===== src/rtl/ls_osc_pkg.sv =====
// rtl/ls_osc_pkg.sv - shared types and constants for the low-speed oscillator
package ls_osc_pkg;

    typedef enum logic [1:0] {
        IDLE = 2'd0,
        LOW  = 2'd1,
        HIGH = 2'd2
    } ls_osc_state_t;

    localparam int LS_OSC_DEFAULT_HALF = 24;

endpackage


===== src/rtl/ls_oscillator_if.sv =====
// rtl/ls_oscillator_if.sv - control and output bundle of the low-speed oscillator
interface ls_oscillator_if #(
    parameter int CNT_W = 16
);
    logic             en;
    logic [CNT_W-1:0] div_half;
    logic             div_load;
    logic             clk_out;
    logic             tick;
    logic             tick_fall;
    logic             running;

    modport master (
        output en, div_half, div_load,
        input  clk_out, tick, tick_fall, running
    );

    modport slave (
        input  en, div_half, div_load,
        output clk_out, tick, tick_fall, running
    );
endinterface


===== src/rtl/ls_oscillator.sv =====
// rtl/ls_oscillator.sv - programmable divider producing a slow square wave and edge strobes
module ls_oscillator
    import ls_osc_pkg::*;
#(
    parameter int CNT_W        = 16,
    parameter int DEFAULT_HALF = LS_OSC_DEFAULT_HALF
) (
    input  logic             clk,
    input  logic             reset,
    ls_oscillator_if.slave   bus
);

    localparam logic [CNT_W-1:0] ONE      = CNT_W'(1);
    localparam logic [CNT_W-1:0] DEF_HALF = CNT_W'(DEFAULT_HALF);

    ls_osc_state_t    state_q;
    logic [CNT_W-1:0] cnt_q;
    logic [CNT_W-1:0] half_act_q;
    logic [CNT_W-1:0] half_pend_q;
    logic             clk_out_q;
    logic             tick_q;
    logic             tick_fall_q;

    logic [CNT_W-1:0] half_pend_d;
    logic             last_d;

    // A zero divisor would never terminate a phase, so it is clamped to one.
    assign half_pend_d = (bus.div_half == '0) ? ONE : bus.div_half;
    assign last_d      = (cnt_q == half_act_q - ONE);

    always_ff @(posedge clk) begin
        if (reset) begin
            state_q     <= IDLE;
            cnt_q       <= '0;
            half_act_q  <= DEF_HALF;
            half_pend_q <= DEF_HALF;
            clk_out_q   <= 1'b0;
            tick_q      <= 1'b0;
            tick_fall_q <= 1'b0;
        end else begin
            tick_q      <= 1'b0;
            tick_fall_q <= 1'b0;
            if (bus.div_load) begin
                half_pend_q <= half_pend_d;
            end
            unique case (state_q)
                IDLE: begin
                    if (bus.en) begin
                        state_q    <= LOW;
                        cnt_q      <= '0;
                        half_act_q <= half_pend_q;
                    end
                end
                LOW: begin
                    if (!bus.en) begin
                        state_q <= IDLE;
                        cnt_q   <= '0;
                    end else if (last_d) begin
                        state_q   <= HIGH;
                        cnt_q     <= '0;
                        clk_out_q <= 1'b1;
                        tick_q    <= 1'b1;
                    end else begin
                        cnt_q <= cnt_q + ONE;
                    end
                end
                HIGH: begin
                    // The high phase always runs to completion so no runt pulse is emitted.
                    if (last_d) begin
                        clk_out_q   <= 1'b0;
                        tick_fall_q <= 1'b1;
                        cnt_q       <= '0;
                        if (bus.en) begin
                            state_q    <= LOW;
                            half_act_q <= half_pend_q;
                        end else begin
                            state_q <= IDLE;
                        end
                    end else begin
                        cnt_q <= cnt_q + ONE;
                    end
                end
                default: begin
                    state_q <= IDLE;
                    cnt_q   <= '0;
                end
            endcase
        end
    end

    assign bus.clk_out   = clk_out_q;
    assign bus.tick      = tick_q;
    assign bus.tick_fall = tick_fall_q;
    assign bus.running   = (state_q != IDLE);

endmodule


===== src/flat_wrapper.sv =====
// flat-port wrapper written by rule: the top's interface ports become plain ports
module ls_oscillator_flat import ls_osc_pkg::*;
#(
    parameter int CNT_W        = 16,
    parameter int DEFAULT_HALF = LS_OSC_DEFAULT_HALF
)
  (clk, reset, bus_en, bus_div_half, bus_div_load, bus_clk_out, bus_tick, bus_tick_fall, bus_running);
  ls_oscillator_if #(.CNT_W(CNT_W)) bus_i ();
  input  logic clk;
  input  logic reset;
  input wire logic [$bits(bus_i.en)-1:0] bus_en;
  input wire logic [$bits(bus_i.div_half)-1:0] bus_div_half;
  input wire logic [$bits(bus_i.div_load)-1:0] bus_div_load;
  output wire logic [$bits(bus_i.clk_out)-1:0] bus_clk_out;
  output wire logic [$bits(bus_i.tick)-1:0] bus_tick;
  output wire logic [$bits(bus_i.tick_fall)-1:0] bus_tick_fall;
  output wire logic [$bits(bus_i.running)-1:0] bus_running;
  assign bus_i.en = bus_en;
  assign bus_i.div_half = bus_div_half;
  assign bus_i.div_load = bus_div_load;
  assign bus_clk_out = bus_i.clk_out;
  assign bus_tick = bus_i.tick;
  assign bus_tick_fall = bus_i.tick_fall;
  assign bus_running = bus_i.running;
  ls_oscillator #(.CNT_W(CNT_W), .DEFAULT_HALF(DEFAULT_HALF)) u_core (.clk(clk), .reset(reset), .bus(bus_i));
endmodule

===== config.mk =====
export PLATFORM = asap7
export DESIGN_NAME = ls_oscillator_flat
export DESIGN_NICKNAME = d
export VERILOG_FILES = /design/src/rtl/ls_osc_pkg.sv /design/src/rtl/ls_oscillator_if.sv /design/src/rtl/ls_oscillator.sv /design/src/flat_wrapper.sv
export SDC_FILE = /design/constraint.sdc
export NUM_CORES = 1
export LEC_CHECK = 0
export BUFFER_PORTS_ARGS = -buffer_cell BUFx2_ASAP7_75t_R
export CORE_ASPECT_RATIO = 1.2
export CORE_MARGIN = 1
export CORE_UTILIZATION = 55
export CORNER = BC
export DETAILED_ROUTE_END_ITERATION = 12
export PLACE_DENSITY_LB_ADDON = 0.2
export SLEW_MARGIN = 30
export SYNTH_ARGS = -nofsm -noshare
export SYNTH_HDL_FRONTEND = slang
export SYNTH_SLANG_ARGS = --single-unit

===== constraint.sdc =====
# times in ps, capacitances in fF
create_clock -name clk -period 530 [get_ports clk]
set_input_delay 106 -clock clk [delete_from_list [all_inputs] [get_ports clk]]
set_output_delay 106 -clock clk [all_outputs]
set_load 5 [all_outputs]

===== asap7_excerpts/config.mk =====
# Excerpt of asap7/config.mk
# A value set with ?= is a default, which the design's own settings replace.
export DONT_USE_CELLS          = *x1p*_ASAP7* *xp*_ASAP7*
export DONT_USE_CELLS          += SDF* ICG*
export IO_PLACER_H             ?= M4
export IO_PLACER_V             ?= M5
export MIN_ROUTING_LAYER       ?= M2
export MIN_CLK_ROUTING_LAYER   ?= M4
export MAX_ROUTING_LAYER       ?= M7

===== asap7_excerpts/tech.lef =====
# Excerpt of asap7/lef/asap7_tech_1x_201209.lef
LAYER M2
  TYPE ROUTING ;
  DIRECTION HORIZONTAL ;
  WIDTH 0.018 ;
  PITCH 0.045 0.036 ;
END M2
LAYER M3
  TYPE ROUTING ;
  DIRECTION VERTICAL ;
  PITCH 0.036 ;
  WIDTH 0.018 ;
END M3
LAYER M4
  TYPE ROUTING ;
  DIRECTION HORIZONTAL ;
  PITCH 0.048 ;
  WIDTH 0.024 ;
END M4
LAYER M5
  TYPE ROUTING ;
  DIRECTION VERTICAL ;
  PITCH 0.048 ;
  WIDTH 0.024 ;
END M5
LAYER M6
  TYPE ROUTING ;
  DIRECTION HORIZONTAL ;
  PITCH 0.064 ;
  WIDTH 0.032 ;
END M6
LAYER M7
  TYPE ROUTING ;
  DIRECTION VERTICAL ;
  PITCH 0.064 ;
  WIDTH 0.032 ;
  TYPE ROUTING ;
  DIRECTION VERTICAL ;
END M7
# Excerpt of asap7/lef/asap7sc7p5t_28_R_1x_220121a.lef
SITE asap7sc7p5t
  CLASS CORE ;
  SIZE 0.054 BY 0.270 ;
END asap7sc7p5t

===== asap7_excerpts/setRC.tcl =====
# Excerpt of asap7/setRC.tcl
# kohm/um and fF/um, for estimates until the routed wires are extracted.
set_layer_rc -layer M2 -resistance 4.62311E-02 -capacitance 1.84542E-01
set_layer_rc -layer M3 -resistance 3.63251E-02 -capacitance 1.53955E-01
set_layer_rc -layer M4 -resistance 2.03083E-02 -capacitance 1.89434E-01
set_layer_rc -layer M5 -resistance 1.93005E-02 -capacitance 1.71593E-01
set_layer_rc -layer M6 -resistance 1.18619E-02 -capacitance 1.76146E-01
set_layer_rc -layer M7 -resistance 1.25311E-02 -capacitance 1.47030E-01
set_wire_rc -signal -resistance 3.23151E-02 -capacitance 1.73323E-01
set_wire_rc -clock -resistance 5.13971E-02 -capacitance 1.44549E-01

===== asap7_excerpts/cells.lib =====
/* An excerpt, not the whole library; the values are those that the flow read. It holds, for a
   selection of cell families, the type with the most instances after synthesis of run 1. It also
   covers part of the worst setup path after synthesis of run 1. Delay tables are given for some
   arcs of that path, cut to the rows and columns near its slews and loads. The other tables are
   samples, cut to their first index points. All files have the units and conditions of the first.
   Other cells, attributes and tables are omitted. */
/* asap7/lib/NLDM/asap7sc7p5t_INVBUF_RVT_FF_nldm_220122.lib.gz */
library (asap7sc7p5t_INVBUF_RVT_FF_nldm_211120) {
  delay_model : table_lookup;
  capacitive_load_unit (1,ff);
  leakage_power_unit : "1pW";
  time_unit : "1ps";
  voltage_unit : "1V";
  nom_temperature : 0;
  nom_voltage : 0.77;
  operating_conditions (PVT_0P77V_0C) {
    process : 1;
    temperature : 0;
    voltage : 0.77;
  }
  lu_table_template (delay_template_7x7_x1) {
    variable_1 : input_net_transition;
    variable_2 : total_output_net_capacitance;
  }
  cell (BUFx3_ASAP7_75t_R) {
    area : 0.08748;
    pin (Y) {
      direction : output;
      function : "A";
      max_capacitance : 92.16;
      timing () {
        related_pin : "A";
        timing_sense : positive_unate;
        timing_type : combinational;
        cell_rise (delay_template_7x7_x1) {
          index_1 ("10, 20, 40");
          index_2 ("2.88, 5.76");
          values ( \
            "14.7776, 17.6644", \
            "17.495, 20.3944", \
            "21.1285, 24.0605" \
          );
        }
      }
    }
    pin (A) {
      direction : input;
      capacitance : 0.693513;
    }
  }
}
/* asap7/lib/NLDM/asap7sc7p5t_OA_RVT_FF_nldm_211120.lib.gz */
library (asap7sc7p5t_OA_RVT_FF_nldm_211120) {
  power_lut_template (power_template_7x7_x1) {
    variable_1 : input_transition_time;
    variable_2 : total_output_net_capacitance;
  }
  cell (OA211x2_ASAP7_75t_R) {
    area : 0.11664;
    leakage_power () {
      value : 109.87;
    }
    pin (Y) {
      direction : output;
      function : "(A1 * B * C) + (A2 * B * C)";
      max_capacitance : 92.16;
      internal_power () {
        related_pin : "C";
        when : "(!A1 * A2 * B)";
        rise_power (power_template_7x7_x1) {
          index_1 ("5, 10");
          index_2 ("1.44, 2.88, 5.76");
          values ( \
            "0.241871, 0.248194, 0.257926", \
            "0.239628, 0.245737, 0.255553" \
          );
        }
      }
    }
    pin (A1) {
      direction : input;
      capacitance : 0.541166;
    }
    pin (A2) {
      direction : input;
      capacitance : 0.570419;
    }
    pin (B) {
      direction : input;
      capacitance : 0.437017;
    }
    pin (C) {
      direction : input;
      capacitance : 0.447261;
    }
  }
}
/* asap7/lib/NLDM/asap7sc7p5t_SIMPLE_RVT_FF_nldm_211120.lib.gz */
library (asap7sc7p5t_SIMPLE_RVT_FF_nldm_250407) {
  lu_table_template (delay_template_7x7) {
    variable_1 : input_net_transition;
    variable_2 : total_output_net_capacitance;
  }
  cell (AND5x2_ASAP7_75t_R) {
    area : 0.2916;
    pin (Y) {
      direction : output;
      function : "(A * B * C * D * E)";
      max_capacitance : 368.64;
      timing () {
        related_pin : "B";
        timing_sense : positive_unate;
        timing_type : combinational;
        cell_rise (delay_template_7x7) {
          index_1 ("10, 20");
          index_2 ("5.76, 11.52");
          values ( \
            "33.3276, 42.3932", \
            "35.407, 44.4743" \
          );
        }
      }
    }
    pin (A) {
      direction : input;
      capacitance : 1.08663;
    }
    pin (B) {
      direction : input;
      capacitance : 1.0386;
    }
    pin (C) {
      direction : input;
      capacitance : 1.07039;
    }
    pin (D) {
      direction : input;
      capacitance : 1.03709;
    }
    pin (E) {
      direction : input;
      capacitance : 1.02537;
    }
  }
  cell (NOR2x1_ASAP7_75t_R) {
    area : 0.08748;
    cell_leakage_power : 45.8729;
    leakage_power () {
      value : 45.8729;
    }
    pin (Y) {
      direction : output;
      function : "(!A * !B)";
      max_capacitance : 46.08;
    }
    pin (A) {
      direction : input;
      capacitance : 1.08944;
    }
    pin (B) {
      direction : input;
      capacitance : 1.10419;
    }
  }
  cell (XNOR2x2_ASAP7_75t_R) {
    area : 0.16038;
    pin (Y) {
      direction : output;
      function : "(A * B) + (!A * !B)";
      max_capacitance : 92.16;
      timing () {
        related_pin : "B";
        timing_sense : non_unate;
        timing_type : combinational;
        cell_rise (delay_template_7x7) {
          index_1 ("5, 10");
          index_2 ("1.44, 2.88");
          values ( \
            "20.2804, 22.5535", \
            "21.748, 24.0141" \
          );
        }
      }
    }
    pin (A) {
      direction : input;
      capacitance : 1.08224;
    }
    pin (B) {
      direction : input;
      capacitance : 1.01434;
    }
  }
}
/* asap7/lib/NLDM/asap7sc7p5t_SEQ_RVT_FF_nldm_220123.lib */
library (asap7sc7p5t_SEQ_RVT_FF_nldm_220123) {
  lu_table_template (delay_template_7x7) {
    variable_1 : input_net_transition;
    variable_2 : total_output_net_capacitance;
  }
  power_lut_template (passive_power_template_7x1) {
    variable_1 : input_transition_time;
  }
  cell (DFFHQNx1_ASAP7_75t_R) {
    area : 0.2916;
    leakage_power () {
      value : 150.698;
    }
    pin (QN) {
      direction : output;
      function : "IQN";
      max_capacitance : 46.08;
      timing () {
        related_pin : "CLK";
        timing_sense : non_unate;
        timing_type : rising_edge;
        cell_rise (delay_template_7x7) {
          index_1 ("5, 10");
          index_2 ("0.72, 1.44, 2.88");
          values ( \
            "33.7549, 37.0862, 42.5329", \
            "35.3278, 38.6193, 44.0722" \
          );
        }
      }
    }
    pin (CLK) {
      direction : input;
      capacitance : 0.52201;
      internal_power () {
        when : "(!D * !QN)";
        fall_power (passive_power_template_7x1) {
          index_1 ("5, 10, 20");
          values ( \
            "0.729938, 0.724046, 0.718802" \
          );
        }
      }
    }
    pin (D) {
      direction : input;
      capacitance : 0.62135;
    }
    ff (IQN,IQNN) {
      clocked_on : "CLK";
      next_state : "!D";
    }
  }
}

## Cells and area after synthesis of run 1, for the excerpt's cell types

Cells by type:

| cell type | number | area (sq um) |
|---|---|---|
| DFFHQNx1 | 53 | 15.455 |
| NOR2x1 | 34 | 2.974 |
| OA211x2 | 33 | 3.849 |
| XNOR2x2 | 14 | 2.245 |
| BUFx3 | 3 | 0.262 |
| AND5x2 | 2 | 0.583 |
| types not in the excerpt (25) | 186 | 17.744 |
| total | 325 | 43.113 |

## Worst setup path after synthesis of run 1, arc by arc

Ideal clock, no wire load.

- Path type: flip-flop to flip-flop
- Launch clock arrival: 0.0 ps

Arc by arc:

| cell type | timing arc | transitions | input slew (ps) | output load (fF) | arc delay (ps) |
|---|---|---|---|---|---|
| DFFHQNx1 | CLK to QN | rise to rise | 0.0 | 1.33 | 35.1 |
| BUFx6f | A to Y | rise to rise | 16.7 | 5.77 | 16.2 |
| AND5x2 | C to Y | rise to rise | 9.4 | 7.53 | 38.1 |
| AND4x2 | B to Y | rise to rise | 30.0 | 2.86 | 33.2 |
| AND2x2 | B to Y | rise to rise | 16.7 | 1.01 | 17.1 |
| XNOR2x2 | B to Y | rise to rise | 7.6 | 0.65 | 19.8 |
| AND3x1 | A to Y | rise to rise | 6.6 | 1.56 | 19.4 |
| AND5x2 | B to Y | rise to rise | 13.9 | 6.56 | 35.4 |
| BUFx3 | A to Y | rise to rise | 27.0 | 5.71 | 21.6 |
| AND2x2 | B to Y | rise to rise | 15.0 | 0.57 | 15.8 |
| OA211x2 | A2 to Y | rise to rise | 6.4 | 0.62 | 17.6 |

- Arrival time: 269.2 ps
- Required time: 514.8 ps
- Slack: 245.6 ps

==> out/metrics.csv, run 1 <==
metric,value,unit
Via Count,2751,
Slew headroom,44.08,%
CTS buffer count,5,
CTS tree,built,
DR top layer,M5,
reg2reg end,u_core.half_act_q[8],
"Reg clk slew, reported paths",38,ps
hold path depth,1,
crit-path leading delay family,simple AND/OR/NAND/NOR gates,
mean post-synth cell area,0.1327,um2
num ports,24,
M4 WL,39,um
Max-Cap Viols,0,
Crit path arrival time,380,ps
most numerous cell on the critical path,AND5x2,
Initial Util,56.70,%
Post-CTS Setup Inserts,0,
Crit Path Category,reg -> reg,
number of iterations in the first detailed-routing pass,4,
Required @ worst endpoint,574,ps
cell taking the most area after synthesis,DFFHQNx1,
RSZ-0062 raised after global routing,false,
type of origin of the critical path,flip-flop,
routability cong.,0.5766,
DR WL/cell,1.628,um
fraction of layout instances using a drive strength above 1,37.50,%
endpoints failing setup,0,
Final Critical Period,336.6,ps
"commonest non-fill, non-tap cell in the layout",DFFHQNx1,
clk buf depth,2,
post-route ant nets,0,
Final Hold Viols,0,
Synth Cell Area,43.11,um2
Hold Crit Class,reg -> reg,
DR iter-0 viols,79,
clock latency on the worst-skew pair,45,ps
"commonest non-fill, non-tap cells in the layout","53 x DFFHQNx1, 34 x NOR2x1, 33 x OA211x2",
syn_nets,345,
Worst IR Drop VDD,0.002116,V
Cell Pwr Density,5985,mW/mm2
M2 Routed Length,262,um
synthesis-to-finish area growth,6.358,%
Achievable Freq,2971,MHz
Final Util,60.31,%
DIE AREA,117.9,um2
H-tree levels,2,
M3 wire len,335,um
flop2flop setup slack,193,ps
Die W,10.08,um
status,"complete, no violations",
post-route setup TNS,0,ps
Worst Clk Skew,5.358,ps
fin crit share,63.50,%
vias per inst,6.776,
"Seq/Total Area, Yosys",35.85,%
hpwl dp,493.9,um
crit path buf inv count,0,
"FF+latch count, synth",53,
Cell variety after synth,31,
crit-path max FO,27,
Max Slew Vio Count,0,
Inserted Diodes,0,
Crit-path slowest cell,DFFHQNx1,
beginning of the worst register-to-register path,u_core.half_act_q[1],
CP cell instances,AND5x2 > AND4x2 > AND2x2 > XNOR2x2 > AND3x1 > AND5x2 > OAI21x1 > AO21x2,
cells after synthesis,325,
min-delay src,u_core.bus.clk_out,
grt ovf,0,
DRT Wirelength,661,um
core area,76.03,um2
vias in the first global route,2614,
Sink Count,53,
CTS Root Cell,BUFx2,
Final nets,355,
R2R depth,8,
Global Route Usage Sum,7.334,%
PostCTS Resize Cnt,0,
Critical Path End Type,flip-flop,
Leakage Power,29.06,nW
largest net degree at the start of global routing,39,
# hold bufs at CTS,0,
first-pass GRT wire length,1.141,mm
hold path endpoint,u_core.bus.clk_out,
top cell type's share of synthesized area,35.85,%
IO buf count,23,
number of remaining DRC errors,0,
Die Span Y,11.70,um
max incr delay on CP,61,ps
worst slew pin tran,178.9,ps
largest cells by area after synthesis,"DFFHQNx1 36%, OA211x2 8.9%, NOR2x1 6.9%",
row count,35,
YS warnings,1,
## worst max path at each step
| stage | start | to | slack, ps | cells after the start |
|---|---|---|---|---|
| 2_1_floorplan | u_core.half_act_q[2] | u_core.state_q[0] | 246 | 10 |
| 3_3_place_gp | u_core.half_act_q[1] | u_core.cnt_q[7] | 195 | 8 |
| 3_5_place_dp | u_core.half_act_q[1] | u_core.cnt_q[7] | 191 | 8 |
| 4_1_cts | u_core.half_act_q[2] | u_core.cnt_q[7] | 192 | 8 |
| 5_1_grt | u_core.half_act_q[1] | u_core.half_act_q[13] | 183 | 8 |
| 6_report | u_core.half_act_q[1] | u_core.half_act_q[8] | 193 | 8 |
## worst reg2reg max path, delay by kind of cell (launching register included)
kind,cells,stage delay [ps]
and+or+nand+nor,5,171
AOI/OAI and AO/OA,2,86
DFF,1,61
xor gates and xnor gates,1,20
## metrics by stage
step | power (mW) | hold slack [ps] | area, um2 | worst slack (ps) | instances
detailed placement | 0.2051 | 39.61 | 45.15 | 191.3 | 398
global placement | 0.2048 | 39.55 | 45.15 | 194.9 | 398
finish | 0.2745 | 42.35 | 45.85 | 193.4 | 406
global route | 0.2821 | 44.37 | 45.85 | 183.1 | 406
CTS | 0.2754 | 42.80 | 45.85 | 192.1 | 406
floorplan | 0.2003 | 37.93 | 43.11 | 245.6 | 325
## sequential cells by signal, summed over array words and instances, names as in the netlist
| name | cells |
|---|---|
| u_core.bus.tick | 1 |
| u_core.bus.clk_out | 1 |
| u_core.half_act_q | 16 |
| u_core.half_pend_q | 16 |
| u_core.cnt_q | 16 |
| u_core.state_q | 2 |
| u_core.bus.tick_fall | 1 |
## cell type report
class / count / area (um2)
clock buffer: 6 / 0.4811
clock inverter: 2 / 0.2187
inverter: 17 / 0.7436
tap: 70 / 2.041
sequential: 53 / 15.45
fill: 449 / 30.18
timing repair buffer: 24 / 1.764
multi-input combinational: 234 / 25.15
## cells in the mapped netlist
| cell type | number |
|---|---|
| DFFHQNx1 | 53 |
| NOR2x1 | 34 |
| OA211x2 | 33 |
| NAND2x1 | 25 |
| AND3x1 | 20 |
| INVx1 | 17 |
| OR3x1 | 16 |
| BUFx2 | 15 |
| XNOR2x2 | 14 |
| XOR2x2 | 14 |
| AND2x2 | 13 |
| AO21x1 | 11 |
| AO21x2 | 8 |
| AOI21x1 | 7 |
| OR2x2 | 7 |
| OR4x1 | 7 |
| OAI21x1 | 5 |
| AND4x1 | 4 |
| AND5x1 | 3 |
| BUFx3 | 3 |
| OR5x1 | 3 |
| AND5x2 | 2 |
| BUFx6f | 2 |
| OA21x2 | 2 |
| AND4x2 | 1 |
| AOI211x1 | 1 |
| AOI221x1 | 1 |
| AOI22x1 | 1 |
| BUFx4f | 1 |
| OAI22x1 | 1 |
| XNOR2x1 | 1 |
## routing by layer
layer	global-route usage [%]	up-vias
M1	-	1147
M2	16.01	1489
M3	15.03	90
M4	2.346	25
M5	2.383	0
M6	0	0
M7	0	-
## report_power, final
part	switching, mW	internal, mW
Combinational	0.0179	0.0192
Clock	0.0534	0.0215
Sequential	0.00624	0.156
Total	0.0776	0.197
## cell families (layout without fill, tap and decap cells)
| group | count (synthesis) | count (layout) | synth area share, % |
|---|---|---|---|
| compound gates | 70 | 70 | 18.33 |
| simple gates | 135 | 135 | 29.18 |
| buf+inv | 38 | 49 | 5.817 |
| xor+xnor | 29 | 29 | 10.82 |
| flops | 53 | 53 | 35.85 |
No activity file was read; power rests on OpenSTA's default activity.
==> inputs of run 2 (changes only) <==
--- a/config.mk
+++ b/config.mk
@@ -8,7 +8,7 @@
 export BUFFER_PORTS_ARGS = -buffer_cell BUFx2_ASAP7_75t_R
 export CORE_ASPECT_RATIO = 1.2
 export CORE_MARGIN = 1
-export CORE_UTILIZATION = 55
+export CORE_UTILIZATION = 54
 export CORNER = BC
 export DETAILED_ROUTE_END_ITERATION = 12
 export PLACE_DENSITY_LB_ADDON = 0.2
==> constraint.sdc (replaced) <==
# times in ps, capacitances in fF
create_clock -name clk -period 300 [get_ports clk]
set_input_delay 60 -clock clk [delete_from_list [all_inputs] [get_ports clk]]
set_output_delay 60 -clock clk [all_outputs]
set_load 5 [all_outputs]
==> out/metrics.csv, run 2 (synthesis results as in run 1) <==
metric,value,unit,change
Critical Path End Type,flip-flop,,
crit-path max FO,4,,-85%
Global Route Usage Sum,7.481,%,+0.15 points
dpl cell area,46.64,um2,+3.3%
Final Critical Period,288.0,ps,-48.61 ps
Crit path arrival time,325,ps,-55 ps
CTS buffer count,5,,unchanged
synthesis-to-finish area growth,10.21,%,
row count,35,,unchanged
first-pass GRT wire length,1.167,mm,+2.3%
flop2flop setup slack,12,ps,-181 ps
number of iterations in the first detailed-routing pass,4,,unchanged
num ports,24,,unchanged
"commonest non-fill, non-tap cell in the layout",DFFHQNx1,,
worst slew pin tran,110.7,ps,-68.22 ps
design area,47.52,um2,+3.6%
beginning of the worst register-to-register path,u_core.cnt_q[1],,
core area,76.55,um2,+0.67%
min-delay src,bus_div_half[5],,
"Cell Count, Final, Fillers Out",423,,+4.2%
H-tree levels,2,,unchanged
Worst Clk Skew,5.258,ps,-0.09943 ps
vias per inst,6.686,,-1.3%
CP cell instances,OR4x1 > OR5x1 > OR2x2 > OR3x1 > OR4x1 > OR3x1 > XOR2x2 > AND2x2,,
Sw Ratio,29.22,%,+0.96 points
total power,0.4879,mW,+78%
RSZ-0062 raised after global routing,false,,
CP Launch Point,u_core.cnt_q[1],,
DP Worst Slack,16.11,ps,-175.2 ps
Max-Cap Viols,0,,unchanged
Max Slew Vio Count,0,,unchanged
clk buf depth,2,,unchanged
clock latency on the worst-skew pair,45,ps,about the same
hold path depth,2,,+1
"commonest non-fill, non-tap cells in the layout","53 x DFFHQNx1, 34 x NOR2x1, 33 x OA211x2",,
Fillers,408,,-9.1%
type of origin of the critical path,flip-flop,,
DIE AREA,119.7,um2,+1.5%
placed insts,415,,+4.3%
reg2reg end,u_core.cnt_q[15],,
status,"complete, no violations",,
part of the power in combinational logic,14.8,%,+1.3 points
net switching power,0.1426,mW,+84%
final worst slack,12.03,ps,-181.4 ps
Cell Pwr Density,10270,mW/mm2,+72%
hold path endpoint,u_core.half_pend_q[5],,
fin crit share,95.99,%,+32 points
Inserted Diodes,0,,unchanged
Crit Path Category,reg -> reg,,
IO buf count,23,,unchanged
largest net degree at the start of global routing,39,,unchanged
Worst IR Drop VDD,0.002636,V,+25%
CTS Root Cell,BUFx2,,
R2R depth,8,,unchanged
number of remaining DRC errors,0,,unchanged
Final Hold Viols,0,,unchanged
grt ovf,0,,unchanged
routability cong.,0.5810,,+0.76%
DR WL/cell,1.648,um,+1.2%
Hold Slack,31.99,ps,-10.36 ps
post-route ant nets,0,,unchanged
max incr delay on CP,52,ps,-10 ps
"Reg clk slew, reported paths",40,ps,+2 ps
Hold Crit Class,in -> reg,,
hpwl dp,532.8,um,+7.9%
fraction of layout instances using a drive strength above 1,40.51,%,+3.0 points
Final nets,372,,+4.8%
Final Util,62.08,%,+1.8 points
endpoints failing setup,0,,unchanged
Leakage Power,31.03,nW,+6.8%
internal power,0.3453,mW,+75%
Die W,10.16,um,+0.73%
PostCTS Resize Cnt,0,,unchanged
Sink Count,53,,unchanged
CTS tree,built,,
Die Span Y,11.79,um,+0.76%
Clock Power Share,27.0,%,-0.3 points
vias in the first global route,2705,,+3.5%
Post-CTS Setup Inserts,0,,unchanged
Slew headroom,65.40,%,+21 points
DR iter-0 viols,70,,-11%
post-route setup TNS,0,ps,unchanged
# hold bufs at CTS,0,,unchanged
Initial Util,56.32,%,-0.38 points
Crit-path slowest cell,DFFHQNx1,,
DRT Wirelength,697,um,+5.4%
Achievable Freq,3473,MHz,+17%
Required @ worst endpoint,337,ps,-236 ps
Flop pwr share,58.3,%,-0.9 points
Via Count,2828,,+2.8%
Largest regs,"u_core.cnt_q x16, u_core.half_act_q x16, u_core.half_pend_q x16",,
-- run 2: cell count changes in the layout (fill, tap and decap cells not counted), sizes merged --
cell     change
CKINVDC      +1
BUF         +16
-- run 2: worst max-delay path, delay by kind of cell, from the launching register on --
family | cells | cell delay (ps)
AND/OR/NAND/NOR | 7 | 203
XOR/XNOR | 1 | 25
flip-flops | 1 | 52
-- run 2: worst max path at each step --
stage | to | slack [ps]
after global routing | u_core.cnt_q[15] | 7
after detailed placement | u_core.cnt_q[15] | 16
after CTS | u_core.cnt_q[15] | 14
after floorplan | u_core.state_q[0] | 16
after global placement | u_core.cnt_q[15] | 20
final | u_core.cnt_q[15] | 12
-- run 2: routing by layer --
metal,vias to the layer above,global-route usage [%],wire (um)
M7,-,0,0
M6,0,0,0
M5,0,1.555,14
M4,17,2.389,36
M3,88,16.42,365
M2,1543,15.79,281
M1,1180,-,-
-- run 2: area by class of cell --
| type | count | area [um2] | area share [%] |
|---|---|---|---|
| well taps | 70 | 2.041 | 4.296 |
| clock inverters | 3 | 0.5103 | 1.074 |
| clock buffers | 5 | 0.3645 | 0.7671 |
| inverters | 17 | 0.7436 | 1.565 |
| repair buffers | 41 | 3.251 | 6.843 |
| flip-flops and latches | 53 | 15.45 | 32.53 |
| multi-input cells | 234 | 25.15 | 52.93 |
-- run 2: power groups by stage --
stage / registers [mW] / logic [mW] / clock network [mW]
floorplan: 0.294 / 0.0601 / 0
global placement: 0.294 / 0.0714 / 0
detailed placement: 0.294 / 0.0720 / 0
CTS: 0.284 / 0.0721 / 0.132
global route: 0.285 / 0.0751 / 0.139
finish: 0.284 / 0.0720 / 0.132
==> inputs of run 3 (changes only) <==
--- a/config.mk
+++ b/config.mk
@@ -8,7 +8,7 @@
 export BUFFER_PORTS_ARGS = -buffer_cell BUFx2_ASAP7_75t_R
 export CORE_ASPECT_RATIO = 1.2
 export CORE_MARGIN = 1
-export CORE_UTILIZATION = 54
+export CORE_UTILIZATION = 55
 export CORNER = BC
 export DETAILED_ROUTE_END_ITERATION = 12
 export PLACE_DENSITY_LB_ADDON = 0.2
==> constraint.sdc (replaced) <==
# times in ps, capacitances in fF
create_clock -name clk -period 270 [get_ports clk]
set_input_delay 54 -clock clk [delete_from_list [all_inputs] [get_ports clk]]
set_output_delay 54 -clock clk [all_outputs]
set_load 5 [all_outputs]
==> out/metrics.csv, run 3 (synthesis results as in run 1) <==
metric,value,unit,change
IO buf count,23,,unchanged
RSZ-0062 raised after global routing,true,,
Die W,10.08,um,-0.73%
status,"complete, no violations",,
Crit Path Category,reg -> reg,,
Crit path arrival time,303,ps,-22 ps
Cell Pwr Density,10930,mW/mm2,+6.4%
DR WL/cell,1.610,um,-2.3%
Worst Clk Skew,5.470,ps,+0.2115 ps
endpoints failing setup,0,,unchanged
Crit-path slowest cell,DFFHQNx1,,
first-pass GRT wire length,1.153,mm,-1.2%
dpl cell area,47.53,um2,+1.9%
DR iter-0 viols,75,,+7.1%
type of origin of the critical path,flip-flop,,
Leakage Power,32.87,nW,+5.9%
routability cong.,0.5914,,+1.8%
largest net degree at the start of global routing,39,,unchanged
Inserted Diodes,0,,unchanged
fin crit share,99.38,%,+3.4 points
"commonest non-fill, non-tap cell in the layout",DFFHQNx1,,
crit-path max FO,8,,+4
clk buf depth,2,,unchanged
fraction of layout instances using a drive strength above 1,42.42,%,+1.9 points
vias in the first global route,2697,,-0.30%
grt ovf,0,,unchanged
design area,48.52,um2,+2.1%
CP cell instances,AND5x2 > AND4x2 > AND2x2 > XNOR2x2 > AND3x1 > AND5x2 > BUFx6f > AND2x4 > OA211x2,,
Slew headroom,72.89,%,+7.5 points
"Cell Count, Final, Fillers Out",433,,+2.4%
number of remaining DRC errors,0,,unchanged
crit-path leading delay family,simple AND/OR/NAND/NOR gates,,
Final Critical Period,268.3,ps,-19.63 ps
synthesis-to-finish area growth,12.55,%,
Via Count,2819,,-0.32%
Sink Count,53,,unchanged
hpwl dp,541.8,um,+1.7%
max incr delay on CP,46,ps,-6 ps
DIE AREA,117.9,um2,-1.5%
Critical Path End Type,flip-flop,,
"Reg clk slew, reported paths",38,ps,-2 ps
placed insts,423,,+1.9%
DRT Wirelength,697,um,unchanged
num ports,24,,unchanged
vias per inst,6.510,,-2.6%
Global Route Usage Sum,7.513,%,+0.031 points
Achievable Freq,3727,MHz,+7.3%
Max-Cap Viols,0,,unchanged
DP Worst Slack,0.2545,ps,-15.85 ps
most numerous cell on the critical path,AND5x2,,
clock latency on the worst-skew pair,45,ps,about the same
number of iterations in the first detailed-routing pass,4,,unchanged
Final Hold Viols,0,,unchanged
"commonest non-fill, non-tap cells in the layout","52 x DFFHQNx1, 34 x NOR2x1, 33 x OA211x2",,
Initial Util,56.70,%,+0.38 points
Final Util,63.82,%,+1.7 points
Final nets,383,,+3.0%
CTS Root Cell,BUFx2,,
post-route ant nets,0,,unchanged
CTS buffer count,5,,unchanged
row count,35,,unchanged
H-tree levels,2,,unchanged
worst slew pin tran,86.75,ps,-23.97 ps
core area,76.03,um2,-0.67%
final worst slack,1.662,ps,-10.37 ps
Hold Crit Class,in -> reg,,
Die Span Y,11.70,um,-0.76%
Max Slew Vio Count,0,,unchanged
crit path buf inv count,1,,+1
Worst IR Drop VDD,0.002764,V,+4.8%
Required @ worst endpoint,305,ps,-32 ps
Largest regs,"u_core.cnt_q x16, u_core.half_act_q x16, u_core.half_pend_q x16",,
CTS tree,built,,
# hold bufs at CTS,0,,unchanged
post-route setup TNS,0,ps,unchanged
-- run 3: cell types whose count changed in the layout (fill, tap and decap cells not counted), sizes merged --
cell,delta
BUF,+11
CKINVDC,-1
-- run 3: final timing paths --
path                        start                     end  slack [ps]  depth (start not counted)
max          u_core.half_act_q[3]       u_core.state_q[0]           2                          9
min              bus_div_half[12]  u_core.half_pend_q[12]          27                          2
max reg2reg  u_core.half_act_q[3]       u_core.state_q[0]           2                          9
min reg2reg    u_core.bus.clk_out      u_core.bus.clk_out          43                          1
-- run 3: layout make-up --
class                           instances  area [um2]
Multi-Input combinational cell        234       25.21
Timing Repair Buffer                   52       4.505
Clock inverter                          2      0.1895
Tap cell                               70       2.041
Inverter                               17      0.7436
Clock buffer                            5      0.3645
Sequential cell                        53       15.47
Fill cell                             430       27.51
-- run 3: power breakdown --
part	switching, mW	internal (mW)	total (mW)
clock	0.0995	0.0317	0.131
combinational	0.0407	0.0432	0.0839
sequential	0.00859	0.306	0.315
total	0.149	0.381	0.530
-- run 3: what timing repair did --
item                       4_1_cts  5_1_grt
resized for setup                1        4
setup buffers                    2        0
setup endpoints to repair        7       14
pin swaps                        1        1
cloned                           0        1
-- run 3: metrics by stage --
stage	hold slack, ps	total power [mW]
CTS	26.97	0.5320
global route	24.16	0.5438
global placement	40.31	0.4076
detailed placement	40.35	0.4085
floorplan	37.93	0.3934
finish	26.75	0.5302
-- run 3: layer usage --
metal | GRT usage, % | wire length [um] | vias up
M1 | - | - | 1201
M2 | 15.69 | 275 | 1511
M3 | 16.50 | 368 | 90
M4 | 2.311 | 37 | 17
M5 | 1.850 | 16 | 0
M6 | 0 | 0 | 0
M7 | 0 | 0 | -
-- run 3: worst reg2reg max path: stages (launching register included) --
cell and delay, ps:
DFFHQNx1 46, AND5x2 36, AND4x2 32, AND2x2 18
XNOR2x2 20, AND3x1 20, AND5x2 34, BUFx6f 20
AND2x4 17, OA211x2 18
